### src/rtl/karatsuba8_pkg.sv
// Shared definitions for the 8x8 Karatsuba multiplier control unit and datapath.
//   state_t       : control-unit state encoding (binary, IDLE = 0)
//   MUL_*         : multiplier operand select codes (mul_sel)
//   SS_*          : adder/subtractor operand select codes (ss_sel)
package karatsuba8_pkg;

    typedef enum logic [2:0] {
        ST_IDLE = 3'd0,
        ST_S1   = 3'd1,
        ST_S2   = 3'd2,
        ST_S3   = 3'd3,
        ST_S4   = 3'd4,
        ST_S5   = 3'd5,
        ST_S6   = 3'd6,
        ST_DONE = 3'd7
    } state_t;

    localparam logic [1:0] MUL_LL = 2'b00;  // Xl * Yl
    localparam logic [1:0] MUL_HH = 2'b01;  // Xh * Yh
    localparam logic [1:0] MUL_CD = 2'b10;  // C[4:0] * D

    localparam logic [2:0] SS_XSUM = 3'b000;  // Xh + Xl
    localparam logic [2:0] SS_YSUM = 3'b001;  // Yh + Yl
    localparam logic [2:0] SS_AB   = 3'b010;  // A +/- B
    localparam logic [2:0] SS_CE   = 3'b011;  // C +/- E
    localparam logic [2:0] SS_AB8  = 3'b100;  // A +/- (B << 8)
    localparam logic [2:0] SS_AC4  = 3'b101;  // A +/- (C << 4)

endpackage

### src/rtl/karatsuba8_uc.sv
// Control unit for the 8x8 Karatsuba multiplier datapath.
// Sequences one multiply in seven cycles (S1..S6, DONE):
//   S1 A<-z0, C<-Xh+Xl   S2 B<-z2, D<-Yh+Yl   S3 C<-C*D, E<-z0+z2
//   S4 C<-C-E (z1)       S5 A<-A+(z1<<4)      S6 A<-A+(z2<<8)
// Ports:
//   clk, rst (async, active-low)   start       : multiply request, X/Y valid
//   busy (S1..S6), done (DONE)     x_ld, y_ld  : operand register loads
//   a_ld..e_ld : datapath register loads       sub : subtract select
//   a_sel, c_sel : 0 = multiplier, 1 = adder   mul_sel, ss_sel : operand muxes
// DONE_HOLD = 0 pulses done for one cycle; 1 holds it until the next start.
module karatsuba8_uc
    import karatsuba8_pkg::*;
#(
    parameter bit DONE_HOLD = 1'b0
) (
    input  logic       clk,
    input  logic       rst,
    input  logic       start,
    output logic       busy,
    output logic       done,
    output logic       x_ld,
    output logic       y_ld,
    output logic       a_ld,
    output logic       b_ld,
    output logic       c_ld,
    output logic       d_ld,
    output logic       e_ld,
    output logic       sub,
    output logic       a_sel,
    output logic       c_sel,
    output logic [1:0] mul_sel,
    output logic [2:0] ss_sel
);

    state_t state, state_nx;

    always_ff @(posedge clk or negedge rst) begin
        if (!rst) state <= ST_IDLE;
        else      state <= state_nx;
    end

    always_comb begin
        state_nx = state;
        busy     = 1'b0;
        done     = 1'b0;
        x_ld     = 1'b0;
        y_ld     = 1'b0;
        a_ld     = 1'b0;
        b_ld     = 1'b0;
        c_ld     = 1'b0;
        d_ld     = 1'b0;
        e_ld     = 1'b0;
        sub      = 1'b0;
        a_sel    = 1'b0;
        c_sel    = 1'b0;
        mul_sel  = MUL_LL;
        ss_sel   = SS_XSUM;

        // x_ld/y_ld are Mealy on start; gating with rst keeps every output
        // at its reset value while reset is held, even if start is high.
        if (rst) begin
            unique case (state)
                ST_IDLE: begin
                    if (start) begin
                        x_ld     = 1'b1;
                        y_ld     = 1'b1;
                        state_nx = ST_S1;
                    end
                end
                ST_S1: begin
                    busy     = 1'b1;
                    mul_sel  = MUL_LL;
                    a_sel    = 1'b0;
                    a_ld     = 1'b1;
                    ss_sel   = SS_XSUM;
                    c_sel    = 1'b1;
                    c_ld     = 1'b1;
                    state_nx = ST_S2;
                end
                ST_S2: begin
                    busy     = 1'b1;
                    mul_sel  = MUL_HH;
                    b_ld     = 1'b1;
                    ss_sel   = SS_YSUM;
                    d_ld     = 1'b1;
                    state_nx = ST_S3;
                end
                ST_S3: begin
                    busy     = 1'b1;
                    mul_sel  = MUL_CD;
                    c_sel    = 1'b0;
                    c_ld     = 1'b1;
                    ss_sel   = SS_AB;
                    sub      = 1'b0;
                    e_ld     = 1'b1;
                    state_nx = ST_S4;
                end
                ST_S4: begin
                    busy     = 1'b1;
                    ss_sel   = SS_CE;
                    sub      = 1'b1;
                    c_sel    = 1'b1;
                    c_ld     = 1'b1;
                    state_nx = ST_S5;
                end
                ST_S5: begin
                    busy     = 1'b1;
                    ss_sel   = SS_AC4;
                    a_sel    = 1'b1;
                    a_ld     = 1'b1;
                    state_nx = ST_S6;
                end
                ST_S6: begin
                    busy     = 1'b1;
                    ss_sel   = SS_AB8;
                    a_sel    = 1'b1;
                    a_ld     = 1'b1;
                    state_nx = ST_DONE;
                end
                ST_DONE: begin
                    done = 1'b1;
                    if (start) begin
                        x_ld     = 1'b1;
                        y_ld     = 1'b1;
                        state_nx = ST_S1;
                    end else if (DONE_HOLD) begin
                        state_nx = ST_DONE;
                    end else begin
                        state_nx = ST_IDLE;
                    end
                end
                default: state_nx = ST_IDLE;
            endcase
        end
    end

endmodule

### config.mk
export PLATFORM = ihp-sg13g2
export DESIGN_NAME = karatsuba8_uc
export DESIGN_NICKNAME = d
export VERILOG_FILES = /design/src/rtl/karatsuba8_pkg.sv /design/src/rtl/karatsuba8_uc.sv
export SDC_FILE = /design/constraint.sdc
export NUM_CORES = 1
export LEC_CHECK = 0
export ABC_AREA = 1
export BUFFER_PORTS_ARGS = -buffer_cell sg13g2_buf_2
export CAP_MARGIN = 20
export CORE_AREA = 20 20 83 86
export DETAILED_ROUTE_END_ITERATION = 6
export DIE_AREA = 0 0 103 106
export GPL_ROUTABILITY_DRIVEN = 0
export GPL_TIMING_DRIVEN = 0
export MAX_ROUTING_LAYER = Metal4
export PLACE_DENSITY = 0.39
export SLEW_MARGIN = 40
export SYNTH_ARGS = -nofsm -noshare
export SYNTH_HDL_FRONTEND = slang
export SYNTH_SLANG_ARGS = --single-unit
### constraint.sdc
create_clock -name clk -period 0.8 [get_ports clk]
set_input_delay 0.16 -clock clk [delete_from_list [all_inputs] [get_ports clk]]
set_output_delay 0.16 -clock clk [all_outputs]
set_load 0.05 [all_outputs]
* Word-level counts from Yosys, hierarchy flattened *
Cells that the tools add are included.

storage, ports and cells
  flip-flop bits (word level) = 3

operators by class
  mux-type cells = 28
  reduce and logical (&&, ||, !) cells = 8
  eq/ne operators = 8

operators with widths
  cell                                                                   count
  3-bit case mux with 8 select lines                                     1
  1-bit 2-to-1 mux                                                       22
  3-bit case mux with 5 select lines                                     1
  3-bit equality test, second input constant                             4
  3-bit by 2-bit equality test with 1-bit output, second input constant  2
  3-bit 2-to-1 mux                                                       2
  2-bit OR reduction                                                     3
  3-bit OR reduction                                                     2
  6-bit OR reduction                                                     1
  2-bit case mux with 2 select lines                                     1
  3-bit by 1-bit equality test with 1-bit output, second input constant  1
  3-bit logical NOT                                                      1
  2-bit 2-to-1 mux                                                       1
  2-bit != test, second input constant                                   1
  2-bit AND reduction                                                    1

* Depth between registers and ports, before layout *
Gate-level depths: netlist of the first run.

  depth in word-level cells = 4
  gate-level depth with buffers = 5
  gate-level depth less buffers = 5

* Worst setup path after synthesis of the first run *
No wires, ideal clock.

  path kind = register to output
  from = reg state[1]
  to = out y_ld
  cell stages (with the launch flop) = 6
  arrival time = 1063 ps
  slack = -423 ps
  data required time = 640 ps
  cells stage by stage = dfrbpq_1 > nand2_2 > inv_2 > nand2_1 > a21oi_1 > buf_1

on the way
  word-level cells in the longest chain between the ends = 4
  elaborated cells on any way between the ends = 5
  classes of those cells = 1 x eq/ne; 2 x mux; 2 x reduce/logical

ends and longest elaborated chain
  item                                                             line                 text
  start, declared                                                  karatsuba8_uc.sv:35  state_t state, state_nx;
  start signal, assigned                                           karatsuba8_uc.sv:39  else state <= state_nx;
  3-bit equality test / 3-bit logical NOT (equally long branches)  --
  2-bit OR reduction (no source line) *                            --
  1-bit 2-to-1 mux * (2 in series)                                 --
  end, declared                                                    karatsuba8_uc.sv:22  output logic y_ld,

Mark *: on every way between the ends. The rest lies on a longest branch, timed or not.

* Worst setup path in the final report of the first run *
  from = reg state[0]
  to = out c_ld

on the way
  word-level cells in the longest chain between the ends = 4
  elaborated cells on any way between the ends = 6
  classes of those cells = 3 x eq/ne; 2 x mux; 1 x reduce/logical

ends and longest elaborated chain
  item                                         line                 text
  3-bit equality test (tied with other cells)  karatsuba8_uc.sv:62  unique case (state)
  3-bit OR reduction (no source line) *        --
  1-bit 2-to-1 mux *                           karatsuba8_uc.sv:62
  1-bit 2-to-1 mux *                           karatsuba8_uc.sv:61  if (rst) begin
  end, declared                                karatsuba8_uc.sv:25  output logic c_ld,

Marks and branches as above.

==> impl_metrics.tcl, run 1 <==
set metrics [dict create \
    top_regs "state (3)" \
    n_antenna_cell 0 \
    critPathMostFrequentCell "nand3_1" \
    drtIter0Drc 27 \
    nets 95 \
    synth_top_cell_area_share 0.277 \
    outcome "complete, but fails checks" \
    finalCritPeriodShare 1.26 \
    seq_area_frac_synth 0.277 \
    num_vias 420 \
    tap_cells 0 \
    hpwl_mm 1.28 \
    yosys.area.top_type "dfrbpq_1" \
    die_w_um 103 \
    antenna_found_initial 0 \
    reg2reg_to "state[1]" \
    setup_slack_ns -0.210 \
    end_kind "primary output" \
    path_clk_slew_ns 0.03 \
    min_path_type "in -> async" \
    drive_gt1_frac 0.593 \
    grt_remaining_overflow 0 \
    syn_nets 54 \
    fmax_mhz 990 \
    setup_violations 17 \
    drt-pass1-iter-count 4 \
    slew_viol_final 0 \
    fp.dieH_um 106 \
    clk_latency_ns 0.14 \
    area_growth_syn_to_layout_pct 154 \
    portBuffers 19 \
    finalWirelength_mm 1.85 \
    worst_path_largest_cell_delay_ns 0.22 \
    ctsHoldBuffers 0 \
    vias_per_cell 4.62 \
    finalHoldViolations 0 \
    fillCellCount 254 \
    period_minus_slack_ns 1.01 \
    initial_utilization 0.140 \
    io_pins 20 \
    synth_seq_cells 3 \
    p_per_area_nw_per_um2 1640 \
    startpoint_type "flop" \
    regMostFlops "state" \
    cts.sinks 3 \
    r2r_slack_ns 0.01 \
    cts_buffer_depth 2 \
    worst_pin_slew_ns 0.152 \
    largest_reg_flops 3 \
    grt_start_max_net_pins 9 \
    core_um2 3770 \
    rr_startpoint "state[1]" \
    rr_worst_depth 6 \
    rsz0062_at_grt "yes" \
    multi_input_area_um2 336 \
    max_slew_margin 0.939 \
    mostFrequentLayoutCells "13 x buf_8, 11 x buf_1, 10 x nand2_1" \
    grt_pass1_vias 411 \
    crit_chain "nand2_2, inv_2, nand3_1, buf_4, nand3_1, buf_8" \
    htree_levels 1 \
    synth.distinct_cells 15 \
    regArea_um2 152 \
    syn_area_um2 530 \
    worst_ep_arrival_time_ns 0.85 \
    die_area_um2 10900 \
    maxCapViolCount 0 \
    crit_required_ns 0.64 \
    cts_tree "built" \
    drc 0 \
    clock-skew-final_ns 0.00302 \
    wire_per_inst_um 20.4 \
    synth.area.top_cells "dfrbpq_1 28%, nand2_1 21%, buf_1 6.8%" \
    num_rows 16 \
    syn_area_per_cell_um2 10.4 \
    worst-path-max-fanout 6 \
    path_class "reg -> out" \
    clockRootBuffer "buf_2" \
    utilization 0.357 \
    numCtsBuffers 3 \
    vdd_ir_drop_max_mv 7.53 \
    violations "negative setup slack" \
    grtUsageTotal 0.0322 \
    grt_first_pass_wirelength_mm 2.59 \
    drtAntennaViolNets 0 \
    synth_cells 51 \
    place_ws_ns -0.315 \
    crit_slowest_cell "dfrbpq_2" \
    final_common_cell "buf_8" \
    drv_fanout 0 \
    ys_warn_count 1 \
    p_leak_nw 169 \
]
==> power by group <==
part | switching [mW] | internal (mW) | total (mW)
registers | 0.0880 | 0.321 | 0.409
logic | 0.844 | 0.828 | 1.67
clock network | 0.0525 | 0.0769 | 0.130
total | 0.985 | 1.23 | 2.21
==> Yosys cell counts, drive strengths merged <==
library cell and number:
a21oi 2, nor2 5, nand3 4, nand2 17
dfrbpq 3, buf 5, xnor2 1, inv 8
nand4 1, and3 1, nand2b 1, o21ai 3
==> routing by layer <==
layer / routed length (um) / vias up / track usage
Metal5: 0 / - / -
Metal4: 19 / 0 / 0
Metal3: 662 / 6 / 0.0286
Metal2: 1170 / 178 / 0.0694
Metal1: - / 236 / -
==> how the worst max path moves through the flow <==
stage	end	cells past startpoint	start
6_report	c_ld	6	state[0]
3_3_place_gp	mul_sel[1]	6	state[0]
3_5_place_dp	c_ld	6	rst
4_1_cts	ss_sel[0]	5	state[1]
2_1_floorplan	a_ld	2	state[0]
5_1_grt	ss_sel[0]	5	state[1]
==> final cells by class <==
class	instances	area share
clock buffer	3	0.0202
inverter	8	0.0538
sequential	3	0.113
timing repair buffer	36	0.483
clock inverter	1	0.00404
buffer	5	0.0767
multi-input combinational	35	0.249
==> critical path, delay by kind of cell (launching register included) <==
| family | cells | cell delay, ns |
|---|---|---|
| flip-flops | 1 | 0.22 |
| AND/OR/NAND/NOR | 3 | 0.22 |
| buffers and inverters | 3 | 0.27 |
==> through the flow <==
stage / cells / setup TNS [ns] / hold WS [ns] / cell area [um2] / power (mW)
finish: 91 / -2.87 / 0.209 / 1350 / 2.21
global route: 91 / -4.00 / 0.198 / 1350 / 2.33
CTS: 87 / -2.58 / 0.212 / 1200 / 2.02
detailed placement: 71 / -3.33 / 0.337 / 809 / 1.46
global placement: 70 / -1.94 / 0.342 / 802 / 1.46
floorplan: 51 / -0.740 / 0.257 / 630 / 1.19
==> timing repair <==
action                     4_1_cts  5_1_grt
setup endpoints to repair       17       18
pin swaps                        9        8
setup buffers                   12        4
gates resized for setup         36       12
==> kinds of logic after synthesis <==
logic type,count (synthesis),share of synthesized area
AO/OA/AOI/OAI,5,0.0856
XOR/XNOR,1,0.0274
buffers and inverters,13,0.158
flip-flops,3,0.277
AND/OR/NAND/NOR,29,0.452
Note: power is estimated with default switching activity, not from simulation.
==> run 2: changes to the inputs <==
- SETUP_SLACK_MARGIN: default -> 0.4
==> run 2 against run 1 <==
  * The run still ends with negative setup slack unresolved
  * Final area rose by 8.5%
  * Critical endpoint is now mul_sel[1]
  * Worst hold slack better by 0.11 ns
  * Fmax decreased by 6.4%
  * Non-clock buffer count is 13 higher
  * Register-to-register slack worse by 0.10 ns
  * Largest power group unchanged
  * Combinational power increased by 8%
  * First-iteration DRC count fell by 30%
  * Clock skew decreased by 0.00057 ns
==> impl_metrics.tcl, run 2 (synthesis results as in run 1) <==
set metrics [dict create \
    outcome "complete, but fails checks" \
    violations "negative setup slack" \
    drc 0 \
    cts_tree "built" \
    worstHoldEndpoint "state[0]" \
    p_per_area_nw_per_um2 1590 \
    timing.hold.ws_ns 0.317 \
    drv_fanout 0 \
    reg2reg_to "state[2]" \
    htree_levels 1 \
    crit_chain "buf_1, nand2_2, inv_2, nand3_1, buf_4, inv_8, buf_8, buf_16" \
    vias_per_cell 4.56 \
    path_clk_slew_ns 0.03 \
    clockRootBuffer "buf_2" \
    vdd_ir_drop_max_mv 5.83 \
    mostFrequentLayoutCells "21 x buf_1, 14 x buf_8, 13 x buf_2" \
    worst-path-max-fanout 5 \
    crit_slowest_cell "dfrbpq_2" \
    drtIter0Drc 19 \
    drtAntennaViolNets 0 \
    antenna_found_initial 0 \
    path_class "reg -> out" \
    grt_remaining_overflow 0 \
    grt_pass1_vias 441 \
    finalWirelength_mm 2.10 \
    startpoint_type "flop" \
    fp.dieH_um 106 \
    io_pins 20 \
    hpwl_mm 1.29 \
    rr_worst_depth 8 \
    cp.depth 8 \
    clk_latency_ns 0.13 \
    max_slew_margin 0.945 \
    final_common_cell "buf_1" \
    rsz0062_at_grt "yes" \
    portBuffers 19 \
    grt_first_pass_wirelength_mm 2.84 \
    regArea_um2 152 \
    crit_required_ns 0.64 \
    hp-start "start" \
    p_leak_nw 163 \
    largest_reg_flops 3 \
    whs_path_depth 5 \
    worst_ep_arrival_time_ns 0.92 \
    die_w_um 103 \
    rr_startpoint "state[1]" \
    crit_start "state[1]" \
    tap_cells 0 \
    place_ws_ns -0.351 \
    setup_slack_ns -0.279 \
    r2r_slack_ns -0.09 \
    num_rows 16 \
    setup_violations 20 \
    core_um2 3770 \
    drt-pass1-iter-count 3 \
    num_vias 474 \
    worst_path_largest_cell_delay_ns 0.21 \
    initial_utilization 0.140 \
    grtUsageTotal 0.0349 \
    die_area_um2 10900 \
    n_antenna_cell 0 \
    nets 108 \
    critPathBufInv 6 \
    fmax_mhz 927 \
    slew_viol_final 0 \
    maxCapViolCount 0 \
    wire_per_inst_um 20.2 \
    area_growth_syn_to_layout_pct 176 \
    finalHoldViolations 0 \
    critPathTopFamily "buffers and inverters" \
    cts_buffer_depth 2 \
    end_kind "primary output" \
    regMostFlops "state" \
    cts.sinks 3 \
    period_minus_slack_ns 1.08 \
    min_path_type "in -> reg" \
    worst_pin_slew_ns 0.138 \
    fillCellCount 249 \
    finalCritPeriodShare 1.35 \
    drive_gt1_frac 0.596 \
    grt_start_max_net_pins 9 \
    numCtsBuffers 3 \
    multi_input_area_um2 350 \
    top_regs "state (3)" \
    clock-skew-final_ns 0.00245 \
]
[run 2: metal layers]
metal   routed length [um]  part of all wire  GRT usage  up-vias
Metal5                   0                 0          -        -
Metal4                   0                 0          0        0
Metal3                 684              0.33     0.0300        0
Metal2                1420              0.67     0.0768      213
Metal1                   -                 -          -      261
[run 2: worst max path at each step]
stage,endpoint,slack (ns)
6_report,mul_sel[1],-0.28
5_1_grt,mul_sel[1],-0.33
4_1_cts,a_ld,-0.21
3_5_place_dp,c_ld,-0.35
3_3_place_gp,c_ld,-0.22
2_1_floorplan,a_ld,-0.12
[run 2: repair_timing]
item,4_1_cts,5_1_grt
resized for setup,49,5
setup buffers,20,9
hold buffers,0,0
setup endpoints to repair,23,20
hold endpoints to repair,0,0
pin swaps,8,7
[run 2: report_power, final]
group | total, mW | switching [mW] | internal, mW
registers | 0.397 | 0.0762 | 0.320
logic | 1.81 | 0.911 | 0.899
clock network | 0.124 | 0.0470 | 0.0768
[run 2: metrics by stage]
stage | util | TNS, ns | instances | total power, mW | instance area [um2]
after floorplan | - | -0.737 | 51 | 1.21 | 639
after global placement | 0.215 | -2.02 | 70 | 1.48 | 811
after detailed placement | 0.217 | -3.45 | 71 | 1.48 | 818
after CTS | 0.356 | -2.68 | 95 | 2.18 | 1340
after global routing | 0.388 | -4.77 | 104 | 2.44 | 1460
final | 0.388 | -3.78 | 104 | 2.33 | 1460
[run 2: final cells by class]
type / count / area share
Clock buffer: 3 / 0.0186
Buffer: 5 / 0.0707
Sequential cell: 3 / 0.104
Timing Repair Buffer: 49 / 0.516
Clock inverter: 1 / 0.00372
Inverter: 8 / 0.0471
Multi-Input combinational cell: 35 / 0.239
[run 2: tightest hold or removal path, cell delays in order]
cell and delay (ns):
buf_2 0.07, nand3_1 0.05, nand2_1 0.05, nand2_1 0.04, nand2_1 0.04
==> run 3: changes to the inputs <==
- BUFFER_PORTS_ARGS: -buffer_cell sg13g2_buf_2 -> -buffer_cell sg13g2_buf_1
==> run 3 against run 2 <==
  * The flow still finishes with violations (negative setup slack)
  * Non-clock buffer count down 5
  * Count of clock-buffer cells in the layout unchanged
  * Core utilization down 0.096 points
  * Sequential cell count unchanged
  * First-iteration DRC count up 42%
  * Sequential power up 2%
  * Final cell count down 4.8%
  * Via count down 7.4%
  * Critical endpoint is now ss_sel[1]
  * Largest cell class unchanged
  * Largest power group unchanged
==> impl_metrics.tcl, run 3 (synthesis results as in run 1) <==
set metrics [dict create \
    setup_slack_ns -0.241 \
    numCtsBuffers 3 \
    wire_per_inst_um 20.3 \
    slew_viol_final 0 \
    final_common_cell "buf_1" \
    critPathTopFamily "buffers and inverters" \
    finalWirelength_mm 2.01 \
    place_ws_ns -0.418 \
    outcome "complete, but fails checks" \
    min_path_type "in -> async" \
    num_rows 16 \
    cts_tree "built" \
    drive_gt1_frac 0.596 \
    drtIter0Drc 27 \
    path_clk_slew_ns 0.03 \
    period_minus_slack_ns 1.04 \
    die_area_um2 10900 \
    cts.sinks 3 \
    worst_path_largest_cell_delay_ns 0.22 \
    crit_chain "nand2_2, inv_2, nand3_1, buf_4, buf_8, nand2_2, buf_8" \
    grt_start_max_net_pins 9 \
    crit_slowest_cell "dfrbpq_2" \
    area_growth_syn_to_layout_pct 175 \
    portBuffers 19 \
    max_slew_margin 0.947 \
    num_vias 439 \
    hpwl_mm 1.31 \
    fp.dieH_um 106 \
    vdd_ir_drop_max_mv 17.7 \
    largest_reg_flops 3 \
    worst_ep_arrival_time_ns 0.88 \
    cts_buffer_depth 2 \
    top_regs "state (3)" \
    clk_latency_ns 0.13 \
    drtAntennaViolNets 0 \
    io_pins 20 \
    finalCritPeriodShare 1.30 \
    clock-skew-final_ns 0.00156 \
    placedCellCount 71 \
    initial_utilization 0.140 \
    path_class "reg -> out" \
    antenna_found_initial 0 \
    clockRootBuffer "buf_2" \
    core_um2 3770 \
    die_w_um 103 \
    end_kind "primary output" \
    grt_remaining_overflow 0 \
    worst-path-max-fanout 6 \
    crit_required_ns 0.64 \
    setup_violations 17 \
    grt_pass1_vias 487 \
    regMostFlops "state" \
    worst_pin_slew_ns 0.134 \
    tap_cells 0 \
    drc 0 \
    timing.hold.ws_ns 0.351 \
    final_cells 99 \
    mostFrequentLayoutCells "19 x buf_1, 16 x buf_8, 9 x nand2_2" \
    n_antenna_cell 0 \
    grtUsageTotal 0.0363 \
    startpoint_type "flop" \
    drt-pass1-iter-count 3 \
    vias_per_cell 4.43 \
    ctsHoldBuffers 0 \
    maxCapViolCount 0 \
    rsz0062_at_grt "yes" \
    htree_levels 1 \
    fmax_mhz 961 \
    drv_fanout 0 \
    finalHoldViolations 0 \
    grt_first_pass_wirelength_mm 2.97 \
    p_per_area_nw_per_um2 1590 \
    p_leak_nw 165 \
    nets 103 \
    critPathBufInv 4 \
    violations "negative setup slack" \
]
[run 3: changes by cell type in the layout (fill, tap and decap cells not counted), sizes merged]
cell	delta
buf	-5
[run 3: power by group]
part           switching [mW]  total (mW)  internal (mW)
clock network          0.0474       0.124         0.0768
registers              0.0827       0.403          0.321
logic                   0.890        1.79          0.895
[run 3: final timing paths]
path	slack, ns	start	to	cells past startpoint
max in group asynchronous	0.43	rst	state[2]	2
min in group clk	0.35	start	state[0]	5
max reg2reg	0.02	state[1]	state[1]	6
min reg2reg	0.42	state[1]	state[1]	3
min	0.35	rst	state[1]	2
max	-0.24	state[0]	ss_sel[1]	7
[run 3: layer usage]
metal   routed length, um  share of wire  vias up  global-route usage
Metal1                  -              -      252                   -
Metal2               1320           0.66      187              0.0768
Metal3                688           0.34        0              0.0332
Metal4                  0              0        0                   0
Metal5                  0              0        -                   -
[run 3: repair_timing]
item / CTS / global route
setup buffers: 15 / 9
pin swaps: 5 / 6
setup endpoints to repair: 23 / 23
gates resized for setup: 59 / 11
[run 3: final cells by class]
cell class                 instances  area [um2]
clock buffer                       3        27.2
fill                             250        2320
timing repair buffer              44         748
buffer                             5         103
inverter                           8        72.6
sequential                         3         152
multi-input combinational         35         350
clock inverter                     1        5.44
[run 3: per-stage QoR]
step                utilization  total power, mW  setup TNS [ns]  area (um2)
floorplan                     -             1.21          -0.737         639
global route              0.387             2.45           -4.08        1460
global placement          0.206             1.42           -4.95         777
finish                    0.387             2.31           -2.90        1460
CTS                       0.345             2.15           -2.75        1300
detailed placement        0.208             1.42           -4.08         784
